The PDK used here is IHP SG13G2 with a modified .lib file: the timing, capacitance and power values were changed, while the .lef, .gds and wire RC files are unchanged. All results below are for the modified .lib, and differ from what the original PDK gives.

File: src/rtl/form_trans_8_32_if.sv
// Byte-in / word-out bundle of the 8-to-32 frame reassembler.
//   din_8bit, din_8bit_en         : byte stream from the link receiver
//   dout_33bit, dout_33bit_en     : {sof, word} toward the frame FIFO
//   frame_done, frame_err         : end-of-frame and abort/drop pulses
// The slave modport is the reassembler; the master modport is the byte source
// and word sink around it.
interface form_trans_8_32_if;
    logic [7:0]  din_8bit;
    logic        din_8bit_en;
    logic [32:0] dout_33bit;
    logic        dout_33bit_en;
    logic        frame_done;
    logic        frame_err;

    modport master (
        output din_8bit, din_8bit_en,
        input  dout_33bit, dout_33bit_en, frame_done, frame_err
    );

    modport slave (
        input  din_8bit, din_8bit_en,
        output dout_33bit, dout_33bit_en, frame_done, frame_err
    );
endinterface

File: src/rtl/form_trans_8_32.sv
// Receive-side frame reassembler: collects a contiguous big-endian byte stream
// laid out as MAC_H(4) MAC_L(2) IP(4) PORT(4->2) DATA(4*DATA_WORDS) and emits
// 33-bit words {sof, word}. After a frame ends or aborts, GAP_CYCLES idle
// cycles are required before a new frame is accepted.
// Ports:
//   clk, rst       : clock, synchronous active-high reset
//   bus            : byte input / word output bundle (slave side)
//   current_state  : FSM state (test port)
//   byte_cnt       : byte index within the current field (test port)
//   word_cnt       : words emitted in the current frame (test port)
module form_trans_8_32 #(
    parameter int DATA_WORDS = 47,
    parameter int GAP_CYCLES = 8
) (
    input  logic               clk,
    input  logic               rst,
    form_trans_8_32_if.slave   bus,
    output logic [3:0]         current_state,
    output logic [1:0]         byte_cnt,
    output logic [5:0]         word_cnt
);

    localparam logic [3:0] S_IDLE   = 4'd0;
    localparam logic [3:0] S_MAC_H  = 4'd1;
    localparam logic [3:0] S_MAC_L  = 4'd2;
    localparam logic [3:0] S_IP     = 4'd3;
    localparam logic [3:0] S_PORT   = 4'd4;
    localparam logic [3:0] S_DATA   = 4'd5;
    localparam logic [3:0] S_GAP    = 4'd6;

    // Four header words precede the payload, so the final payload word is
    // being emitted while word_cnt still reads DATA_WORDS+3.
    localparam logic [5:0] LAST_WORD = 6'(DATA_WORDS + 3);
    localparam logic [5:0] GAP_LAST  = 6'(GAP_CYCLES - 1);

    logic [23:0] shreg;
    logic [5:0]  gap_cnt;
    logic [32:0] dout;
    logic        dout_en;
    logic        done;
    logic        err;

    logic        two_byte;
    logic        last_byte;
    logic [32:0] word_next;

    // Only the three most recent bytes are kept; the fourth byte of a word is
    // taken straight from the input on the capturing edge.
    always_comb begin
        two_byte  = (current_state == S_MAC_L) || (current_state == S_PORT);
        last_byte = two_byte ? (byte_cnt == 2'd1) : (byte_cnt == 2'd3);
        word_next = {1'b0, shreg, bus.din_8bit};
        if (current_state == S_MAC_H) begin
            word_next = {1'b1, shreg, bus.din_8bit};
        end else if (two_byte) begin
            word_next = {17'h0_0000, shreg[7:0], bus.din_8bit};
        end
    end

    always_ff @(posedge clk) begin
        if (rst) begin
            current_state <= S_IDLE;
            byte_cnt      <= 2'd0;
            word_cnt      <= 6'd0;
            gap_cnt       <= 6'd0;
            shreg         <= 24'h0;
            dout          <= 33'h0;
            dout_en       <= 1'b0;
            done          <= 1'b0;
            err           <= 1'b0;
        end else begin
            dout_en <= 1'b0;
            done    <= 1'b0;
            err     <= 1'b0;
            case (current_state)
                S_IDLE: begin
                    byte_cnt <= 2'd0;
                    if (bus.din_8bit_en) begin
                        shreg         <= {shreg[15:0], bus.din_8bit};
                        byte_cnt      <= 2'd1;
                        word_cnt      <= 6'd0;
                        current_state <= S_MAC_H;
                    end
                end
                S_MAC_H, S_MAC_L, S_IP, S_PORT, S_DATA: begin
                    if (!bus.din_8bit_en) begin
                        // Abort: partial word is dropped, emitted words stand.
                        err           <= 1'b1;
                        byte_cnt      <= 2'd0;
                        gap_cnt       <= 6'd0;
                        current_state <= S_GAP;
                    end else begin
                        shreg <= {shreg[15:0], bus.din_8bit};
                        if (last_byte) begin
                            dout     <= word_next;
                            dout_en  <= 1'b1;
                            word_cnt <= word_cnt + 6'd1;
                            byte_cnt <= 2'd0;
                            if (current_state != S_DATA) begin
                                current_state <= current_state + 4'd1;
                            end else if (word_cnt == LAST_WORD) begin
                                done          <= 1'b1;
                                gap_cnt       <= 6'd0;
                                current_state <= S_GAP;
                            end
                        end else begin
                            byte_cnt <= byte_cnt + 2'd1;
                        end
                    end
                end
                S_GAP: begin
                    if (bus.din_8bit_en) begin
                        // Byte inside the gap is dropped and the gap restarts.
                        err     <= 1'b1;
                        gap_cnt <= 6'd0;
                    end else if (gap_cnt == GAP_LAST) begin
                        gap_cnt       <= 6'd0;
                        current_state <= S_IDLE;
                    end else begin
                        gap_cnt <= gap_cnt + 6'd1;
                    end
                end
                default: begin
                    current_state <= S_IDLE;
                    byte_cnt      <= 2'd0;
                    gap_cnt       <= 6'd0;
                end
            endcase
        end
    end

    assign bus.dout_33bit    = dout;
    assign bus.dout_33bit_en = dout_en;
    assign bus.frame_done    = done;
    assign bus.frame_err     = err;

endmodule
File: src/flat_wrapper.sv
// flat-port wrapper written by rule: the top's interface ports become plain ports
module form_trans_8_32_flat 
#(
    parameter int DATA_WORDS = 47,
    parameter int GAP_CYCLES = 8
)
  (clk, rst, current_state, byte_cnt, word_cnt, bus_din_8bit, bus_din_8bit_en, bus_dout_33bit, bus_dout_33bit_en, bus_frame_done, bus_frame_err);
  form_trans_8_32_if bus_i ();
  input  logic clk;
  input  logic rst;
  output logic [3:0] current_state;
  output logic [1:0] byte_cnt;
  output logic [5:0] word_cnt;
  input wire logic [$bits(bus_i.din_8bit)-1:0] bus_din_8bit;
  input wire logic [$bits(bus_i.din_8bit_en)-1:0] bus_din_8bit_en;
  output wire logic [$bits(bus_i.dout_33bit)-1:0] bus_dout_33bit;
  output wire logic [$bits(bus_i.dout_33bit_en)-1:0] bus_dout_33bit_en;
  output wire logic [$bits(bus_i.frame_done)-1:0] bus_frame_done;
  output wire logic [$bits(bus_i.frame_err)-1:0] bus_frame_err;
  assign bus_i.din_8bit = bus_din_8bit;
  assign bus_i.din_8bit_en = bus_din_8bit_en;
  assign bus_dout_33bit = bus_i.dout_33bit;
  assign bus_dout_33bit_en = bus_i.dout_33bit_en;
  assign bus_frame_done = bus_i.frame_done;
  assign bus_frame_err = bus_i.frame_err;
  form_trans_8_32 #(.DATA_WORDS(DATA_WORDS), .GAP_CYCLES(GAP_CYCLES)) u_core (.clk(clk), .rst(rst), .bus(bus_i), .current_state(current_state), .byte_cnt(byte_cnt), .word_cnt(word_cnt));
endmodule
File: config.mk
export PLATFORM = ihp-sg13g2
export DESIGN_NAME = form_trans_8_32_flat
export DESIGN_NICKNAME = d
export VERILOG_FILES = /design/src/rtl/form_trans_8_32_if.sv /design/src/rtl/form_trans_8_32.sv /design/src/flat_wrapper.sv
export SDC_FILE = /design/constraint.sdc
export NUM_CORES = 1
export LEC_CHECK = 0
export BUFFER_PORTS_ARGS = -buffer_cell sg13g2_buf_2
export CAP_MARGIN = 20
export CORE_UTILIZATION = 31
export CTS_BUF_LIST = sg13g2_buf_16
export CTS_CLUSTER_SIZE = 8
export DETAILED_ROUTE_END_ITERATION = 8
export LIB_FILES = /design/modified/sg13g2_stdcell_typ_1p20V_25C.lib
export PLACE_DENSITY = 0.59
export SETUP_SLACK_MARGIN = 0.1
export SLEW_MARGIN = 0
export SYNTH_ARGS = -nofsm -noshare
export SYNTH_HDL_FRONTEND = slang
export SYNTH_SLANG_ARGS = --single-unit
File: constraint.sdc
create_clock -name clk -period 1.75 [get_ports clk]
set_input_delay 0.35 -clock clk [delete_from_list [all_inputs] [get_ports clk]]
set_output_delay 0.35 -clock clk [all_outputs]
set_load 0.005 [all_outputs]
File: ihp-sg13g2_excerpts/config.mk
# Excerpt of ihp-sg13g2/config.mk
# The design's config.mk overrides what is set with ?=.
export DONT_USE_CELLS += \
sg13g2_lgcp_1 \
sg13g2_sighold \
sg13g2_slgcp_1 \
sg13g2_dfrbp_2
export MIN_ROUTING_LAYER    ?= Metal2
export MAX_ROUTING_LAYER    ?= Metal5
File: ihp-sg13g2_excerpts/tech.lef
# Excerpt of ihp-sg13g2/lef/sg13g2_tech.lef
LAYER Metal2
  TYPE ROUTING ;
  DIRECTION VERTICAL ;
  PITCH 0.48 ;
  WIDTH 0.20 ;
END Metal2
LAYER Metal3
  TYPE ROUTING ;
  DIRECTION HORIZONTAL ;
  PITCH 0.42 ;
  WIDTH 0.20 ;
END Metal3
LAYER Metal4
  TYPE ROUTING ;
  DIRECTION VERTICAL ;
  PITCH 0.48 ;
  WIDTH 0.20 ;
END Metal4
LAYER Metal5
  TYPE ROUTING ;
  DIRECTION HORIZONTAL ;
  PITCH 0.42 ;
  WIDTH 0.20 ;
END Metal5
# Excerpt of ihp-sg13g2/lef/sg13g2_stdcell.lef
SITE CoreSite
  CLASS CORE ;
  SIZE 0.48 BY 3.78 ;
END CoreSite
File: ihp-sg13g2_excerpts/setRC.tcl
# Excerpt of ihp-sg13g2/setRC.tcl
# kohm/um and pF/um, for estimates until the routed wires are extracted.
set_layer_rc -layer Metal2 -resistance 2.53519E-03 -capacitance 1.69121E-04
set_layer_rc -layer Metal3 -resistance 1.54329E-03 -capacitance 1.82832E-04
set_layer_rc -layer Metal4 -resistance 6.31424E-04 -capacitance 1.66454E-04
set_layer_rc -layer Metal5 -resistance 6.84051E-04 -capacitance 8.57431E-05
set_wire_rc -signal -resistance 2.07259E-03 -capacitance 1.73072E-04
set_wire_rc -clock -resistance 2.48603E-03 -capacitance 1.44812E-04
File: ihp-sg13g2_excerpts/modified/cells.lib
/* modified .lib: these are not the original PDK's values */
/* An excerpt, not the whole library; the values are the modified ones that the flow read. Cells:
   for some kinds of gate, the type with the most total area after synthesis (run 1). Some cells of
   the worst setup path after layout (run 1) are included. Some of that path's arcs have their delay
   table, with only the index points near the path's slews and loads. Further tables are examples,
   with their first few index points only. Everything else is left out. */
/* /design/modified/sg13g2_stdcell_typ_1p20V_25C.lib (modified) */
library (sg13g2_stdcell_typ_1p20V_25C) {
  delay_model : table_lookup;
  capacitive_load_unit (1,pf);
  leakage_power_unit : "1pW";
  time_unit : "1ns";
  voltage_unit : "1V";
  input_threshold_pct_fall : 50;
  input_threshold_pct_rise : 50;
  nom_voltage : 1.2;
  output_threshold_pct_fall : 50;
  output_threshold_pct_rise : 50;
  slew_lower_threshold_pct_fall : 20;
  slew_lower_threshold_pct_rise : 20;
  slew_upper_threshold_pct_fall : 80;
  slew_upper_threshold_pct_rise : 80;
  power_lut_template (POWER_7x7ds1) {
    variable_1 : input_transition_time;
    variable_2 : total_output_net_capacitance;
  }
  lu_table_template (TIMING_DELAY_7x7ds1) {
    variable_1 : input_net_transition;
    variable_2 : total_output_net_capacitance;
  }
  power_lut_template (passive_POWER_7x1ds1) {
    variable_1 : input_transition_time;
  }
  cell (sg13g2_a21oi_1) {
    area : 9.072;
    cell_leakage_power : 67.5414;
    pin (Y) {
      direction : "output";
      function : "!((A1*A2)+B1)";
      max_capacitance : 0.3;
      timing () {
        related_pin : "A1";
        timing_sense : negative_unate;
        timing_type : combinational;
        cell_rise (TIMING_DELAY_7x7ds1) {
          index_1 ("0.0186, 0.0966, 0.174");
          index_2 ("0.001, 0.0234, 0.039");
          values ( \
            "0.0516012, 0.196573, 0.29561", \
            "0.0799126, 0.232278, 0.331781", \
            "0.0954103, 0.262297, 0.363066" \
          );
        }
      }
      internal_power () {
        related_pin : "B1";
        rise_power (POWER_7x7ds1) {
          index_1 ("0.0186, 0.0966, 0.174");
          index_2 ("0.001, 0.0234, 0.039");
          values ( \
            "0.00264574, 0.00317362, 0.00312492", \
            "0.00257561, 0.00288001, 0.00293668", \
            "0.00275729, 0.0027897, 0.0028599" \
          );
        }
      }
    }
    pin (A1) {
      direction : "input";
      capacitance : 0.00244128;
      rise_capacitance : 0.0024186;
      fall_capacitance : 0.00246396;
    }
    pin (A2) {
      direction : "input";
      capacitance : 0.00247009;
      rise_capacitance : 0.00250761;
      fall_capacitance : 0.00243256;
    }
    pin (B1) {
      direction : "input";
      capacitance : 0.00233141;
      rise_capacitance : 0.00238853;
      fall_capacitance : 0.00227431;
    }
  }
  cell (sg13g2_and2_1) {
    area : 9.072;
    cell_leakage_power : 132.106;
    pin (X) {
      direction : "output";
      function : "(A*B)";
      max_capacitance : 0.3;
      timing () {
        related_pin : "A";
        timing_sense : positive_unate;
        timing_type : combinational;
        cell_fall (TIMING_DELAY_7x7ds1) {
          index_1 ("0.0186, 0.0966");
          index_2 ("0.0234, 0.039");
          values ( \
            "0.0954533, 0.125139", \
            "0.125162, 0.154967" \
          );
        }
      }
    }
    pin (A) {
      direction : "input";
      capacitance : 0.00193235;
      rise_capacitance : 0.00193372;
      fall_capacitance : 0.00193096;
    }
    pin (B) {
      direction : "input";
      capacitance : 0.00192745;
      rise_capacitance : 0.00196802;
      fall_capacitance : 0.00188688;
    }
  }
  cell (sg13g2_buf_1) {
    area : 7.2576;
    cell_leakage_power : 68.3965;
    pin (X) {
      direction : "output";
      function : "A";
      max_capacitance : 0.3;
      timing () {
        related_pin : "A";
        timing_sense : positive_unate;
        timing_type : combinational;
        cell_rise (TIMING_DELAY_7x7ds1) {
          index_1 ("0.0966, 0.174");
          index_2 ("0.0234, 0.039, 0.0648");
          values ( \
            "0.177581, 0.229521, 0.314981", \
            "0.203227, 0.255068, 0.340672" \
          );
        }
      }
    }
    pin (A) {
      direction : "input";
      capacitance : 0.00210495;
      rise_capacitance : 0.00213224;
      fall_capacitance : 0.00207767;
    }
  }
  cell (sg13g2_dfrbpq_1) {
    area : 48.9888;
    cell_leakage_power : 459.464;
    pin (Q) {
      direction : "output";
      function : "IQ";
      max_capacitance : 0.3;
      timing () {
        related_pin : "CLK";
        timing_sense : non_unate;
        timing_type : rising_edge;
        cell_fall (TIMING_DELAY_7x7ds1) {
          index_1 ("0.0186, 0.0966");
          index_2 ("0.001, 0.0234, 0.039");
          values ( \
            "0.134228, 0.181933, 0.212046", \
            "0.166948, 0.214762, 0.244995" \
          );
        }
      }
    }
    pin (CLK) {
      direction : "input";
      capacitance : 0.00202187;
      rise_capacitance : 0.00216763;
      fall_capacitance : 0.00185181;
      internal_power () {
        rise_power (passive_POWER_7x1ds1) {
          index_1 ("0.0186, 0.0966, 0.174");
          values ( \
            "0.0133666, 0.0128992, 0.0129311" \
          );
        }
      }
    }
    pin (D) {
      direction : "input";
      capacitance : 0.00103632;
      rise_capacitance : 0.00102896;
      fall_capacitance : 0.0010437;
    }
    pin (RESET_B) {
      direction : "input";
      capacitance : 0.00371326;
      rise_capacitance : 0.00372051;
      fall_capacitance : 0.00370722;
    }
    ff (IQ,IQN) {
      clear : "RESET_B'";
      clocked_on : "CLK";
      next_state : "D";
    }
  }
  cell (sg13g2_inv_1) {
    area : 5.4432;
    cell_leakage_power : 34.0217;
    pin (Y) {
      direction : "output";
      function : "!(A)";
      max_capacitance : 0.3;
      timing () {
        related_pin : "A";
        timing_sense : negative_unate;
        timing_type : combinational;
        cell_rise (TIMING_DELAY_7x7ds1) {
          index_1 ("0.0186, 0.0966");
          index_2 ("0.001, 0.0234, 0.039");
          values ( \
            "0.0137783, 0.0568809, 0.0858518", \
            "0.0266884, 0.0853439, 0.115469" \
          );
        }
      }
    }
    pin (A) {
      direction : "input";
      capacitance : 0.00197854;
      rise_capacitance : 0.00201425;
      fall_capacitance : 0.00194284;
    }
  }
  cell (sg13g2_mux2_1) {
    area : 18.144;
    cell_leakage_power : 130.56;
    pin (X) {
      direction : "output";
      function : "(!S*A0)+(S*A1)";
      max_capacitance : 0.3;
      timing () {
        related_pin : "A0";
        timing_sense : positive_unate;
        timing_type : combinational;
        cell_rise (TIMING_DELAY_7x7ds1) {
          index_1 ("0.0186, 0.0966");
          index_2 ("0.001, 0.0234");
          values ( \
            "0.0653205, 0.123709", \
            "0.0946831, 0.153347" \
          );
        }
      }
    }
    pin (A0) {
      direction : "input";
      capacitance : 0.00261372;
      rise_capacitance : 0.00265363;
      fall_capacitance : 0.0025738;
    }
    pin (A1) {
      direction : "input";
      capacitance : 0.00271153;
      rise_capacitance : 0.00275129;
      fall_capacitance : 0.00267178;
    }
    pin (S) {
      direction : "input";
      capacitance : 0.00474729;
      rise_capacitance : 0.00479079;
      fall_capacitance : 0.00470379;
    }
  }
  cell (sg13g2_nand2_1) {
    area : 7.2576;
    cell_leakage_power : 74.746;
    pin (Y) {
      direction : "output";
      function : "!(A*B)";
      max_capacitance : 0.3;
    }
    pin (A) {
      direction : "input";
      capacitance : 0.00256848;
      rise_capacitance : 0.0026056;
      fall_capacitance : 0.00253136;
    }
    pin (B) {
      direction : "input";
      capacitance : 0.00265053;
      rise_capacitance : 0.00275547;
      fall_capacitance : 0.00254558;
    }
  }
  cell (sg13g2_nand3_1) {
    area : 9.072;
    pin (Y) {
      direction : "output";
      function : "!(A*B*C)";
      max_capacitance : 0.3;
      timing () {
        related_pin : "B";
        timing_sense : negative_unate;
        timing_type : combinational;
        cell_fall (TIMING_DELAY_7x7ds1) {
          index_1 ("0.174, 0.3294, 0.6408");
          index_2 ("0.001, 0.0234");
          values ( \
            "0.111867, 0.295349", \
            "0.138669, 0.357891", \
            "0.175807, 0.458999" \
          );
        }
      }
    }
    pin (A) {
      direction : "input";
      capacitance : 0.002563;
      rise_capacitance : 0.00259501;
      fall_capacitance : 0.00253098;
    }
    pin (B) {
      direction : "input";
      capacitance : 0.00267845;
      rise_capacitance : 0.00277227;
      fall_capacitance : 0.00258462;
    }
    pin (C) {
      direction : "input";
      capacitance : 0.00265146;
      rise_capacitance : 0.00275922;
      fall_capacitance : 0.0025437;
    }
  }
  cell (sg13g2_nor2b_1) {
    area : 9.072;
    cell_leakage_power : 112.022;
    pin (Y) {
      direction : "output";
      function : "!(A+!B_N)";
      max_capacitance : 0.3;
    }
    pin (A) {
      direction : "input";
      capacitance : 0.00286501;
      rise_capacitance : 0.00293743;
      fall_capacitance : 0.00279259;
    }
    pin (B_N) {
      direction : "input";
      capacitance : 0.00222061;
      rise_capacitance : 0.00225021;
      fall_capacitance : 0.00219103;
    }
  }
  cell (sg13g2_nor4_2) {
    area : 21.7728;
    pin (Y) {
      direction : "output";
      function : "!(A+B+C+D)";
      max_capacitance : 0.6;
      timing () {
        related_pin : "C";
        timing_sense : negative_unate;
        timing_type : combinational;
        cell_rise (TIMING_DELAY_7x7ds1) {
          index_1 ("0.0186, 0.0966, 0.174");
          index_2 ("0.001, 0.0468, 0.078");
          values ( \
            "0.0731917, 0.293205, 0.440758", \
            "0.092132, 0.314103, 0.462103", \
            "0.104864, 0.333534, 0.481725" \
          );
        }
      }
    }
    pin (A) {
      direction : "input";
      capacitance : 0.0056437;
      rise_capacitance : 0.0055785;
      fall_capacitance : 0.00570889;
    }
    pin (B) {
      direction : "input";
      capacitance : 0.00560282;
      rise_capacitance : 0.00558581;
      fall_capacitance : 0.00561981;
    }
    pin (C) {
      direction : "input";
      capacitance : 0.00555862;
      rise_capacitance : 0.00558615;
      fall_capacitance : 0.00553109;
    }
    pin (D) {
      direction : "input";
      capacitance : 0.00542329;
      rise_capacitance : 0.00560431;
      fall_capacitance : 0.00524227;
    }
  }
  cell (sg13g2_o21ai_1) {
    area : 9.072;
    cell_leakage_power : 120.308;
    pin (Y) {
      direction : "output";
      function : "!((A1+A2)*B1)";
      max_capacitance : 0.3;
      timing () {
        related_pin : "A1";
        timing_sense : negative_unate;
        timing_type : combinational;
        cell_rise (TIMING_DELAY_7x7ds1) {
          index_1 ("0.0186, 0.0966");
          index_2 ("0.001, 0.0234, 0.039");
          values ( \
            "0.0695152, 0.232572, 0.344223", \
            "0.0991622, 0.266273, 0.378219" \
          );
        }
      }
      internal_power () {
        related_pin : "B1";
        rise_power (POWER_7x7ds1) {
          index_1 ("0.0186, 0.0966, 0.174");
          index_2 ("0.001, 0.0234, 0.039");
          values ( \
            "0.00124282, 0.0016197, 0.00161411", \
            "0.00113027, 0.00144649, 0.00147509", \
            "0.00123908, 0.00134034, 0.0014404" \
          );
        }
      }
    }
    pin (A1) {
      direction : "input";
      capacitance : 0.00337155;
      rise_capacitance : 0.00346418;
      fall_capacitance : 0.00327892;
    }
    pin (A2) {
      direction : "input";
      capacitance : 0.0033406;
      rise_capacitance : 0.00352754;
      fall_capacitance : 0.00315366;
    }
    pin (B1) {
      direction : "input";
      capacitance : 0.00320963;
      rise_capacitance : 0.00329962;
      fall_capacitance : 0.00311964;
    }
  }
  cell (sg13g2_or2_1) {
    area : 9.072;
    cell_leakage_power : 91.916;
    pin (X) {
      direction : "output";
      function : "(A+B)";
      max_capacitance : 0.3;
      timing () {
        related_pin : "A";
        timing_sense : positive_unate;
        timing_type : combinational;
        cell_rise (TIMING_DELAY_7x7ds1) {
          index_1 ("0.0186, 0.0966, 0.174");
          index_2 ("0.001, 0.0234");
          values ( \
            "0.049039, 0.106437", \
            "0.0813714, 0.139224", \
            "0.102222, 0.160832" \
          );
        }
      }
    }
    pin (A) {
      direction : "input";
      capacitance : 0.0021725;
      rise_capacitance : 0.00216418;
      fall_capacitance : 0.00218081;
    }
    pin (B) {
      direction : "input";
      capacitance : 0.00202147;
      rise_capacitance : 0.00206708;
      fall_capacitance : 0.00197584;
    }
  }
  cell (sg13g2_tiehi) {
    area : 7.2576;
    cell_leakage_power : 33.0977;
    pin (L_HI) {
      direction : "output";
      function : "1";
    }
  }
  cell (sg13g2_xnor2_1) {
    area : 14.5152;
    cell_leakage_power : 163.604;
    pin (Y) {
      direction : "output";
      function : "!(A^B)";
      max_capacitance : 0.3;
      timing () {
        related_pin : "A";
        timing_sense : non_unate;
        timing_type : combinational;
        cell_rise (TIMING_DELAY_7x7ds1) {
          index_1 ("0.0186, 0.0966");
          index_2 ("0.001, 0.0234");
          values ( \
            "0.0576599, 0.1976", \
            "0.0868541, 0.231698" \
          );
        }
      }
    }
    pin (A) {
      direction : "input";
      capacitance : 0.00562179;
      rise_capacitance : 0.00565498;
      fall_capacitance : 0.0055886;
    }
    pin (B) {
      direction : "input";
      capacitance : 0.00508831;
      rise_capacitance : 0.00510961;
      fall_capacitance : 0.00506701;
    }
  }
}
The following results are with the modified .lib, not the original.
== Yosys cells after proc, flatten, opt, wreduce, memory -nomap -nowiden ==
Index checks and enable logic that the tools add are counted.

* Input bits: 11
* Register bits after elaboration: 78
* Output and inout bits: 48
* Word-level logic and storage cells: 80

* Reductions and logical operators: 12
* Bitwise logic cells: 4
* Add/subtract/negate cells: 4
* Multiplexer cells: 31
* Equality and inequality tests: 20

{| class="wikitable"
|+ Operators with widths
! kind !! number
|-
| $mux W6 || 9
|-
| $mux W33 || 1
|-
| $mux W32 || 1
|-
| $mux W4 || 7
|-
| $pmux W6 S3 || 1
|-
| $add A6 B1 Y6 const B || 2
|-
| $eq A4 B3 Y1 const B || 3
|-
| $pmux W4 S3 || 1
|-
| $pmux W6 S2 || 1
|-
| $reduce_or A5 Y1 || 2
|-
| $eq A4 B2 Y1 const B || 2
|-
| $reduce_and A4 Y1 || 2
|-
| $eq A6 B3 Y1 const B || 1
|-
| $eq A6 B6 Y1 const B || 1
|-
| $mux W1 || 6
|-
| $ne A2 B2 Y1 const B || 3
|-
| $ne A3 B2 Y1 const B || 2
|-
| $pmux W2 S3 || 1
|-
| $reduce_or A6 Y1 || 1
|-
| $reduce_and A5 Y1 || 1
|-
| $add A4 B1 Y4 const B || 1
|-
| $eq A4 B1 Y1 const B || 1
|-
| $logic_not A4 Y1 || 1
|-
| $mux W2 || 2
|-
| 14 further kinds || 18
|}

== Longest topological paths before layout ==
Gate-level depths: netlist (run 1).

* Depth after elaboration: 6
* Depth in mapped cells: 8
* Gate-level depth less buffers: 4

== Worst setup path after synthesis (run 1) ==
No wires, ideal clock.

* Kind: input port to flip-flop
* Start point: input bus_din_8bit_en
* End point: register u_core.gap_cnt[5]
* Buffers on the path: 1
* Setup time: 0.123 ns
* Setup slack: 0.536 ns
* Arrival time: 1.090 ns
* Cell stages on the path: 5
* Required time: 1.627 ns
* Cells stage by stage: buf_1 -> nand2b_1 -> nor2_1 -> nand4_1 -> a221oi_1

* Cells in the longest elaborated chain, start to end: 2
* Elaborated cells between the ends (all ways): 7
* Classes of those cells: 3 x eq/ne; 3 x mux; 1 x reduce/logical

{| class="wikitable"
|+ RTL lines
! item !! line !! text
|-
| start, declared || flat_wrapper.sv:15 || <nowiki>input wire logic [$bits(bus_i.din_8bit_en)-1:0] bus_din_8bit_en;</nowiki>
|-
| $ne A3 B3 Y1 (no line), or another cell as far along || - ||
|-
| $reduce_and A4 Y1 (no line) / $pmux W6 S3 (equally long branches) || - ||
|-
| end signal, assigned || form_trans_8_32.sv:120 || <nowiki>gap_cnt <= gap_cnt + 6'd1;</nowiki>
|-
| end, declared || form_trans_8_32.sv:37 || <nowiki>logic [5:0] gap_cnt;</nowiki>
|}

Several ways; a longest one is shown, not always the timed one.
A chain may end at the register's enable or synchronous reset.

== Final worst setup path (run 1) ==
* Start point: register u_core.current_state[1]
* End point: register u_core.dout[14], in the netlist u_core.bus.dout_33bit[14]

* Cells in the longest elaborated chain, start to end: 4
* Elaborated cells between the ends (all ways): 10
* Classes of those cells: 5 x eq/ne; 2 x mux; 3 x reduce/logical

{| class="wikitable"
|+ RTL lines
! item !! line !! text
|-
| start, declared || form_trans_8_32.sv:18 || <nowiki>output logic [3:0] current_state,</nowiki>
|-
| start signal, assigned || form_trans_8_32.sv:100 || <nowiki>current_state <= current_state + 4'd1;</nowiki>
|-
| $eq A4 B2 Y1 / $eq A4 B3 Y1 (equally long branches) || form_trans_8_32.sv:50, form_trans_8_32.sv:75 ||
|-
| $logic_or A1 B1 Y1 || form_trans_8_32.sv:50 || <nowiki>two_byte = (current_state == S_MAC_L) || (current_state == S_PORT);</nowiki>
|-
| $mux W1 || form_trans_8_32.sv:51 || <nowiki>last_byte = two_byte ? (byte_cnt == 2'd1) : (byte_cnt == 2'd3);</nowiki>
|-
| $reduce_and A3 Y1 (no line) || - ||
|-
| end signal, assigned || form_trans_8_32.sv:95 || <nowiki>dout <= word_next;</nowiki>
|-
| end, declared || form_trans_8_32.sv:38 || <nowiki>logic [32:0] dout;</nowiki>
|}

Several ways; a longest one is shown, not always the timed one.

== Use of the excerpt's cells after synthesis (run 1) ==
{| class="wikitable"
|+ Instances and area
! cell type !! number !! area (um^2)
|-
| dfrbpq_1 || 77 || 3772.1
|-
| o21ai_1 || 64 || 580.6
|-
| a21oi_1 || 54 || 489.9
|-
| nand2_1 || 67 || 486.3
|-
| nand3_1 || 28 || 254.0
|-
| buf_1 || 29 || 210.5
|-
| nor2b_1 || 23 || 208.7
|-
| inv_1 || 31 || 168.7
|-
| and2_1 || 5 || 45.4
|-
| xnor2_1 || 3 || 43.5
|-
| mux2_1 || 2 || 36.3
|-
| nor4_2 || 1 || 21.8
|-
| or2_1 || 2 || 18.1
|-
| tiehi || 1 || 7.3
|-
| other types (17) || 80 || 841.6
|-
| all cells || 467 || 7184.7
|}

== Cell delays on the worst setup path of the routed design (run 1) ==
Extracted parasitics: loads include the wires, and delays are computed at the effective capacitance, not at the whole load.

* Kind: flip-flop to flip-flop
* Clock arrival at the launching flip-flop: 0.2489 ns

{| class="wikitable"
|+ Arc by arc
! cell type !! timing arc !! edge in and out !! input wire delay (ns) !! input slew (ns) !! fanout !! load (pF) !! cell delay (ns) !! output arrival (ns)
|-
| dfrbpq_1 || CLK to Q || rise to fall || 0.0000 || 0.0272 || 8 || 0.0344 || 0.2064 || 0.4553
|-
| buf_2 || A to X || fall to fall || 0.0009 || 0.0964 || 6 || 0.0270 || 0.1580 || 0.6142
|-
| and2_1 || A to X || fall to fall || 0.0002 || 0.0649 || 6 || 0.0317 || 0.1287 || 0.7431
|-
| nor4_2 || C to Y || fall to rise || 0.0004 || 0.0888 || 2 || 0.0072 || 0.1202 || 0.8636
|-
| buf_1 || A to X || rise to rise || 0.0000 || 0.0995 || 6 || 0.0336 || 0.2122 || 1.0759
|-
| buf_1 || A to X || rise to rise || 0.0006 || 0.1699 || 8 || 0.0383 || 0.2511 || 1.3275
|-
| nand3_1 || B to Y || rise to fall || 0.0003 || 0.1924 || 1 || 0.0052 || 0.1505 || 1.4783
|-
| a21oi_1 || A1 to Y || fall to rise || 0.0001 || 0.0992 || 1 || 0.0021 || 0.0879 || 1.5663
|}

* Arrival time: 1.5663 ns
* Required time: 1.8925 ns
* Setup slack: 0.3262 ns

The following results are with the modified .lib, not the original.
==> flow_summary.yaml, run 1 <==
setup_path:
  worst_path_max_delay_cell: "buf_1"
  worstSetupPathType: "reg -> reg"
  crit_family: "buffers and inverters"
  arrival_ns: 1.57
  cp-start-kind: "register"
  cp.required_ns: 1.89
  cp_max_fo: 8
  r2r_slack_ns: 0.33
  worstSetupEndpointType: "register"
  crit_top_cell: "buf_1"
  critical_path.max_stage_delay_ns: 0.25
  crit_chain: "buf_2 -> and2_1 -> nor4_2 -> buf_1 -> buf_1 -> nand3_1 -> a21oi_1"
  crit_buf_inv: 3
clock_network:
  clock_path_buffers: 2
  holdBufCountCts: 0
  ctsRootBufferMaster: "buf_16"
  post_cts_resized: 0
  path_clk_slew_ns: 0.03
  cts_setup_buffers: 0
  htree_levels: 4
  numCtsBuffers: 17
  insertion_delay_ns: 0.26
  cts_tree: "built"
  clock-sinks: 77
timing:
  slew_violations: 0
  min_period_ns: 1.42
  skew_ns: 0.00959
  setup_slack_ns: 0.326
  slew_headroom: 0.851
  finalSetupTns_ns: 0
  final-hold-violation-count: 0
  max_freq_mhz: 702
  tightestPinTransition_ns: 0.375
  rsz0062_at_grt: "no"
  period_share: 0.814
  setup_viol: 0
  drv_fanout: 1
drt:
  post_drt_via_cell_ratio: 5.58
  first_pass_iters: 4
  drt_wl_total_microns: 14600
  drc: 0
  vias: 3563
  wl_per_cell_microns: 22.8
  antenna_left: 0
  drt_iter0_drc: 180
status:
  failed_checks: "max-fanout violations"
  status: "finished with violations"
floorplanning:
  pin_count: 59
  fp.dieW_microns: 187
  die-area_sq_um: 35100
  core-area_sq_um: 22400
  tap_cells: 0
  start_util: 0.321
  rows: 39
  fp.dieH_microns: 187
logic_synthesis:
  syn_area_per_cell_sq_um: 15.4
  syn_inst: 467
  ys_ff_latch: 77
  yosysSeqAreaShare: 0.525
  netlist_area_sq_um: 7190
  synthDistinctLibCells: 31
  ys_warn_count: 1
power:
  p_total_mw: 4.89
  internal_power_mw: 4.20
  clkPwrFrac: 0.350
  p_leak_nw: 515
  ir_drop_mv: 14.9
  pwr-share-comb: 0.047
  switching_power_uw: 682
  cellPowerDensity_nw_per_um2: 533
  p_sw_frac: 0.140
  seq_power_share: 0.603
grt:
  track_usage: 0.0571
  grt_max_degree: 17
  grt_overflow: 0
  grt_pass1_vias: 3770
  grt_pass1_wl_microns: 23400
  antenna_found_initial: 0
placement:
  portBuffers: 57
  pre_cts_ws_ns: 0.308
  gp_congestion: 0.506
  hpwlAfterDp_microns: 11300
  dp.cells: 619
  placed_area_sq_um: 8380
cells_and_area:
  fin_area_sq_um: 9170
  antenna_cells: 0
  fin_nets: 649
  drive_above_1_share: 0.127
  area_growth_pct: 27.6
  instances_no_fill: 639
flow_run:
  maxCapViolations: 0
min_path:
  min_path_type: "reg -> reg"
[power groups by stage]
stage | registers (mW) | logic (mW) | clock network [mW]
finish | 2.95 | 0.229 | 1.71
global route | 2.95 | 0.262 | 1.82
CTS | 2.95 | 0.227 | 1.75
detailed placement | 2.97 | 0.226 | 0
global placement | 2.97 | 0.224 | 0
floorplan | 2.97 | 0.147 | 0
[stage by stage]
step                       util  hold slack (ns)
final                     0.410            0.250
after global routing      0.410            0.242
after CTS                 0.410            0.248
after detailed placement  0.375            0.247
after global placement    0.375            0.243
after floorplan               -            0.234
[final timing paths]
| kind | endpoint | depth (start not counted) | startpoint |
|---|---|---|---|
| max | u_core.bus.dout_33bit[14] | 7 | u_core.current_state[1] |
| min reg2reg | u_core.bus.dout_33bit[26] | 2 | u_core.shreg[18] |
| min | u_core.bus.dout_33bit[26] | 2 | u_core.shreg[18] |
| max reg2reg | u_core.bus.dout_33bit[14] | 7 | u_core.current_state[1] |
[synthesized netlist by cell type]
cell       n  area share
xnor2_1    3      0.0061
nand4_1    9       0.014
and2_1     5      0.0063
a22oi_1    8       0.012
or2_1      2      0.0025
nand2b_1   7      0.0088
buf_4      3      0.0061
and3_1     3      0.0053
nor3_1     9       0.011
nor2b_1   23       0.029
buf_1     29       0.029
nor4_2     1      0.0030
nor4_1     4      0.0061
a221oi_1   7       0.014
xor2_1     1      0.0020
nand3b_1   4      0.0071
o21ai_1   64       0.081
or4_1      1      0.0020
nand3_1   28       0.035
nand2_1   67       0.068
inv_1     31       0.023
tielo      1      0.0010
nor2_1    13       0.013
dfrbpq_1  77        0.53
a21o_1     1      0.0018
a21oi_1   54       0.068
tiehi      1      0.0010
and4_1     1      0.0020
mux2_1     2      0.0051
buf_2      7      0.0088
or3_1      1      0.0018
[cell usage in the layout (no fill, tap or decap), types with 2 or more instances in the layout]
cell type,instances
nor4_1,4
and3_1,3
nand4_1,9
buf_1,52
tiehi,77
and2_1,5
a221oi_1,7
nor3_1,9
or2_1,2
nor2b_1,23
nand3b_1,4
dfrbpq_1,77
nand2_1,67
inv_1,34
nand2b_1,7
buf_16,17
nand3_1,28
nor2_1,13
xnor2_1,3
mux2_1,2
a21oi_1,54
o21ai_1,64
buf_2,62
a22oi_1,8
[metal layers]
layer   vias up  global-route usage  wire length, microns
Metal5        -                   0                     0
Metal1     1923                   -                     -
Metal3       58              0.0985                  7130
Metal4        0                   0                   236
Metal2     1582               0.133                  7240
[sequential cells by signal, summed over array words and instances, names as in the netlist, 2 cells and up]
name	flops
u_core.byte_cnt	2
u_core.current_state	3
u_core.bus.dout_33bit	33
u_core.shreg	24
u_core.gap_cnt	6
u_core.word_cnt	6
[cells by family (layout without fill, tap and decap cells)]
logic type / after synthesis / count (layout) / share of synthesized area
AND/OR/NAND/NOR: 178 / 178 / 0.215
multiplexers: 2 / 2 / 0.00505
other: 2 / 78 / 0.00202
flip-flops: 77 / 77 / 0.525
XOR/XNOR: 4 / 4 / 0.00808
buffers and inverters: 70 / 166 / 0.0677
AO/OA/AOI/OAI: 134 / 134 / 0.177
[cell type report]
cell class / instances / area (sq um)
multi-input cells: 318 / 2910
fillers: 1415 / 13200
repair buffers: 115 / 963
inverters: 31 / 169
flip-flops and latches: 77 / 3770
clock buffers: 17 / 771
tie cells: 78 / 566
clock inverters: 3 / 16.3
[worst min-delay path, cell delays in order, from the launching register on]
cell and delay (ns):
dfrbpq_1 0.15, inv_1 0.02, o21ai_1 0.05
Power figures use the tool's default switching activity.
==> inputs of run 2 (changes only) <==
- ABC_AREA: unset -> 1
- PLACE_DENSITY: 0.59 -> 0.61
- clock period: 1.75 -> 1.3 ns (I/O delays scaled with it)
The following results are with the modified .lib, not the original.
==> flow_summary.yaml, run 2 <==
status:
  status: "finished with violations"
  failed_checks: "max-fanout violations"
setup_path:
  cp-start-kind: "register"
  worstSetupEndpointType: "register"
  cp_max_fo: 8
  cp.required_ns: 1.45
  arrival_ns: 1.26
  worstSetupPathType: "reg -> reg"
placement:
  dp.cells: 646
  placed_area_sq_um: 8190
  pre_cts_ws_ns: 0.0580
  gp_congestion: 0.507
  portBuffers: 57
  hpwlAfterDp_microns: 10400
clock_network:
  holdBufCountCts: 0
  numCtsBuffers: 17
  path_clk_slew_ns: 0.03
  ctsRootBufferMaster: "buf_16"
  clock-sinks: 77
  cts_tree: "built"
  htree_levels: 4
  clock_path_buffers: 2
  insertion_delay_ns: 0.26
logic_synthesis:
  synthTopCellsByCount: "151 x nor2_1, 117 x nor3_1, 82 x inv_1"
  yosysMostFrequentCell: "nor2_1"
  yosysSeqAreaShare: 0.536
  synth.area.top_cells: "dfrbpq_1 54%, nor2_1 16%, nor3_1 15%"
  synthDistinctLibCells: 21
  yosysTopAreaCell: "dfrbpq_1"
  ys_ff_latch: 77
  syn_inst: 493
  syn_area_per_cell_sq_um: 14.3
  netlist_area_sq_um: 7030
  ys_warn_count: 1
  synth_top_area_share: 0.536
  synthFlopType: "dfrbpq_1"
cells_and_area:
  fin_nets: 680
  largest_reg_flops: 33
  final_common_cell: "nor2_1"
  fillers: 1422
  drive_above_1_share: 0.154
  final_cell_mix: "149 x nor2_1, 117 x nor3_1, 85 x inv_1, 77 x tiehi, 76 x dfrbpq_1"
  fin_area_sq_um: 9130
  area_growth_pct: 29.8
  antenna_cells: 0
  final_util: 0.412
  instances_no_fill: 670
timing:
  min_period_ns: 1.11
  fin_hold_ws_ns: 0.195
  finalSetupTns_ns: 0
  skew_ns: 0.00915
  setup_slack_ns: 0.194
  tightestPinTransition_ns: 0.218
  period_share: 0.851
  drv_fanout: 1
  final-hold-violation-count: 0
  slew_violations: 0
  rsz0062_at_grt: "no"
  setup_viol: 0
  max_freq_mhz: 904
  slew_headroom: 0.913
grt:
  grt_pass1_wl_microns: 21600
  track_usage: 0.0553
  grt_max_degree: 17
  grt_overflow: 0
  grt_pass1_vias: 3532
  antenna_found_initial: 0
drt:
  post_drt_via_cell_ratio: 5.01
  wl_metal2_microns: 7110
  drt_iter0_drc: 230
  drt_wl_total_microns: 13400
  antenna_left: 0
  highest_layer: "Metal4"
  drc: 0
  vias: 3360
  dr_wl_metal4_microns: 246
  first_pass_iters: 4
  wl_per_cell_microns: 19.9
  wl_metal3_microns: 6000
floorplanning:
  pin_count: 59
  fp.dieH_microns: 186
  start_util: 0.318
  die-area_sq_um: 34500
  fp.dieW_microns: 186
  rows: 39
  core-area_sq_um: 22100
  tap_cells: 0
flow_run:
  maxCapViolations: 0
power:
  ir_drop_mv: 8.05
  p_leak_nw: 508
  p_total_mw: 7.67
  cellPowerDensity_nw_per_um2: 840
min_path:
  min_path_type: "in -> reg"
## run 2: cells by family (layout without fill, tap and decap cells)
logic type / count (synthesis) / count (layout) / synth area share
AND/OR/NAND/NOR: 293 / 293 / 0.342
buffers and inverters: 107 / 208 / 0.0983
flip-flops: 77 / 77 / 0.536
AO/OA/AOI/OAI: 10 / 10 / 0.0132
XOR/XNOR: 4 / 4 / 0.00826
other: 2 / 78 / 0.00206
## run 2: final timing paths
| kind | from | to | slack [ns] | depth (start not counted) |
|---|---|---|---|---|
| max | u_core.current_state[2] | u_core.bus.dout_33bit[28] | 0.19 | 9 |
| min | bus_din_8bit[4] | u_core.shreg[4] | 0.19 | 3 |
| max reg2reg | u_core.current_state[2] | u_core.bus.dout_33bit[28] | 0.19 | 9 |
| min reg2reg | u_core.bus.dout_33bit[1] | u_core.bus.dout_33bit[1] | 0.25 | 2 |
## run 2: per-layer routing
metal   vias up  GRT usage
Metal2     1450      0.137
Metal5        -          0
Metal4        0          0
Metal1     1870          -
Metal3       40     0.0890
## run 2: what timing repair did
action / in CTS / in global routing
resized for setup: 4 / 18
pin swaps: 0 / 3
setup endpoints to repair: 18 / 60
setup buffers: 0 / 4
## run 2: cell type report
class,instances,area (sq um),share of cell area
Clock buffer,17,771,0.0845
Clock inverter,3,16.3,0.00179
Inverter,85,468,0.0513
Multi-Input combinational cell,307,2570,0.281
Sequential cell,77,3770,0.413
Tie cell,78,566,0.0620
Timing Repair Buffer,103,969,0.106
## run 2: power breakdown
part	switching, mW	internal [mW]
logic	0.707	0.344
clock network	0.680	1.62
registers	0.112	4.21
total	1.50	6.17
## run 2: critical path: stages (launching register included)
cell	delay, ns
dfrbpq_1	0.21
inv_1	0.06
nor2_2	0.09
nor3_2	0.05
buf_2	0.10
buf_1	0.17
buf_2	0.18
nor3_1	0.11
nor2_1	0.04
inv_1	0.02
==> inputs of run 3 (changes only) <==
- PLACE_DENSITY: 0.61 -> 0.59
- clock period: 1.3 -> 1.2 ns (I/O delays scaled with it)
The following results are with the modified .lib, not the original.
==> flow_summary.yaml, run 3 (synthesized netlist as in run 2, its figures left out) <==
floorplanning:
  die-area_sq_um: 34500
  core-area_sq_um: 22100
  rows: 39
  fp.dieW_microns: 186
  fp.dieH_microns: 186
  tap_cells: 0
  start_util: 0.318
  pin_count: 59
clock_network:
  holdBufCountCts: 0
  ctsRootBufferMaster: "buf_16"
  insertion_delay_ns: 0.25
  clock_path_buffers: 2
  htree_levels: 4
  numCtsBuffers: 17
  path_clk_slew_ns: 0.03
  cts_tree: "built"
  clock-sinks: 77
timing:
  max_freq_mhz: 929
  slew_headroom: 0.900
  drv_fanout: 1
  slew_violations: 0
  final-hold-violation-count: 0
  min_period_ns: 1.08
  period_share: 0.897
  skew_ns: 0.00437
  tightestPinTransition_ns: 0.252
  setup_viol: 0
  rsz0062_at_grt: "yes"
  finalSetupTns_ns: 0
drt:
  first_pass_iters: 4
  wl_per_cell_microns: 20.0
  drc: 0
  post_drt_via_cell_ratio: 4.96
  vias: 3388
  antenna_left: 0
  drt_iter0_drc: 191
  drt_wl_total_microns: 13700
power:
  p_total_mw: 8.40
  p_leak_nw: 498
  cellPowerDensity_nw_per_um2: 890
  ir_drop_mv: 10.1
cells_and_area:
  final_cell_mix: "145 x nor2_1, 102 x nor3_1, 83 x inv_1, 77 x tiehi, 75 x dfrbpq_1"
  fin_nets: 693
  antenna_cells: 0
  final_util: 0.426
  instances_no_fill: 683
  drive_above_1_share: 0.187
  largest_reg_flops: 33
  area_growth_pct: 34.2
  fin_area_sq_um: 9440
  final_common_cell: "nor2_1"
grt:
  antenna_found_initial: 0
  grt_pass1_wl_microns: 21800
  grt_overflow: 0
  grt_pass1_vias: 3560
  grt_max_degree: 17
  track_usage: 0.0559
setup_path:
  critical_path.max_stage_delay_ns: 0.18
  worstSetupPathType: "reg -> reg"
  cp-start-kind: "register"
  crit_chain: "inv_2 -> nor2_2 -> nor3_2 -> nor2b_1 -> nor3_2 -> inv_2 -> nor2_2 -> buf_8 -> buf_16 -> nor2_1 -> nor3_1"
  r2r_cells: 11
  arrival_ns: 1.21
  cp_max_fo: 8
  worstSetupEndpointType: "register"
  cp.required_ns: 1.34
  worst_path_max_delay_cell: "dfrbpq_2"
placement:
  dp.cells: 647
  gp_congestion: 0.515
  hpwlAfterDp_microns: 10400
  portBuffers: 57
  placed_area_sq_um: 8280
flow_run:
  maxCapViolations: 0
min_path:
  min_path_type: "in -> reg"
  hold_depth: 3
status:
  status: "finished with violations"
  failed_checks: "max-fanout violations"
## run 3: what timing repair did
action	4_1_cts	5_1_grt
resized for setup	3	37
setup buffers	2	14
endpoints found under the setup margin	53	61
hold endpoints to repair	0	0
pin swaps	0	5
## run 3: layout make-up
type                       count  area [sq um]
fill                        1425         12700
sequential                    77          3780
multi-input combinational    307          2690
timing repair buffer         116          1140
clock buffer                  17           771
tie                           78           566
inverter                      85           479
clock inverter                 3          16.3
## run 3: through the flow
| stage | worst slack, ns | hold WS, ns |
|---|---|---|
| CTS | 0.102 | 0.148 |
| global route | 0.0430 | 0.141 |
| global placement | 0.0900 | 0.245 |
| detailed placement | 0.0450 | 0.246 |
| finish | 0.124 | 0.167 |
| floorplan | 0.156 | 0.237 |
## run 3: worst max-delay path: cells and delay by family, from the launching register on
kind	cells	cell delay [ns]
DFF	1	0.18
and+or+nand+nor	7	0.47
buffers and inverters	4	0.31
## run 3: final timing paths
| kind | slack (ns) | start | endpoint |
|---|---|---|---|
| max | 0.12 | u_core.current_state[2] | u_core.bus.dout_33bit[8] |
| min | 0.17 | bus_din_8bit[0] | u_core.shreg[0] |
| max reg2reg | 0.12 | u_core.current_state[2] | u_core.bus.dout_33bit[8] |
| min reg2reg | 0.25 | u_core.bus.dout_33bit[12] | u_core.bus.dout_33bit[12] |
## run 3: power breakdown
group	switching [mW]	internal, mW
sequential	0.125	4.56
clock	0.734	1.76
combinational	0.829	0.393
## run 3: metal layers
metal   global-route usage  wire (microns)  up-vias
Metal3              0.0887            5950       54
Metal5                   0               0        -
Metal1                   -               -     1899
Metal4             0.00117             320        0
Metal2               0.139            7400     1435
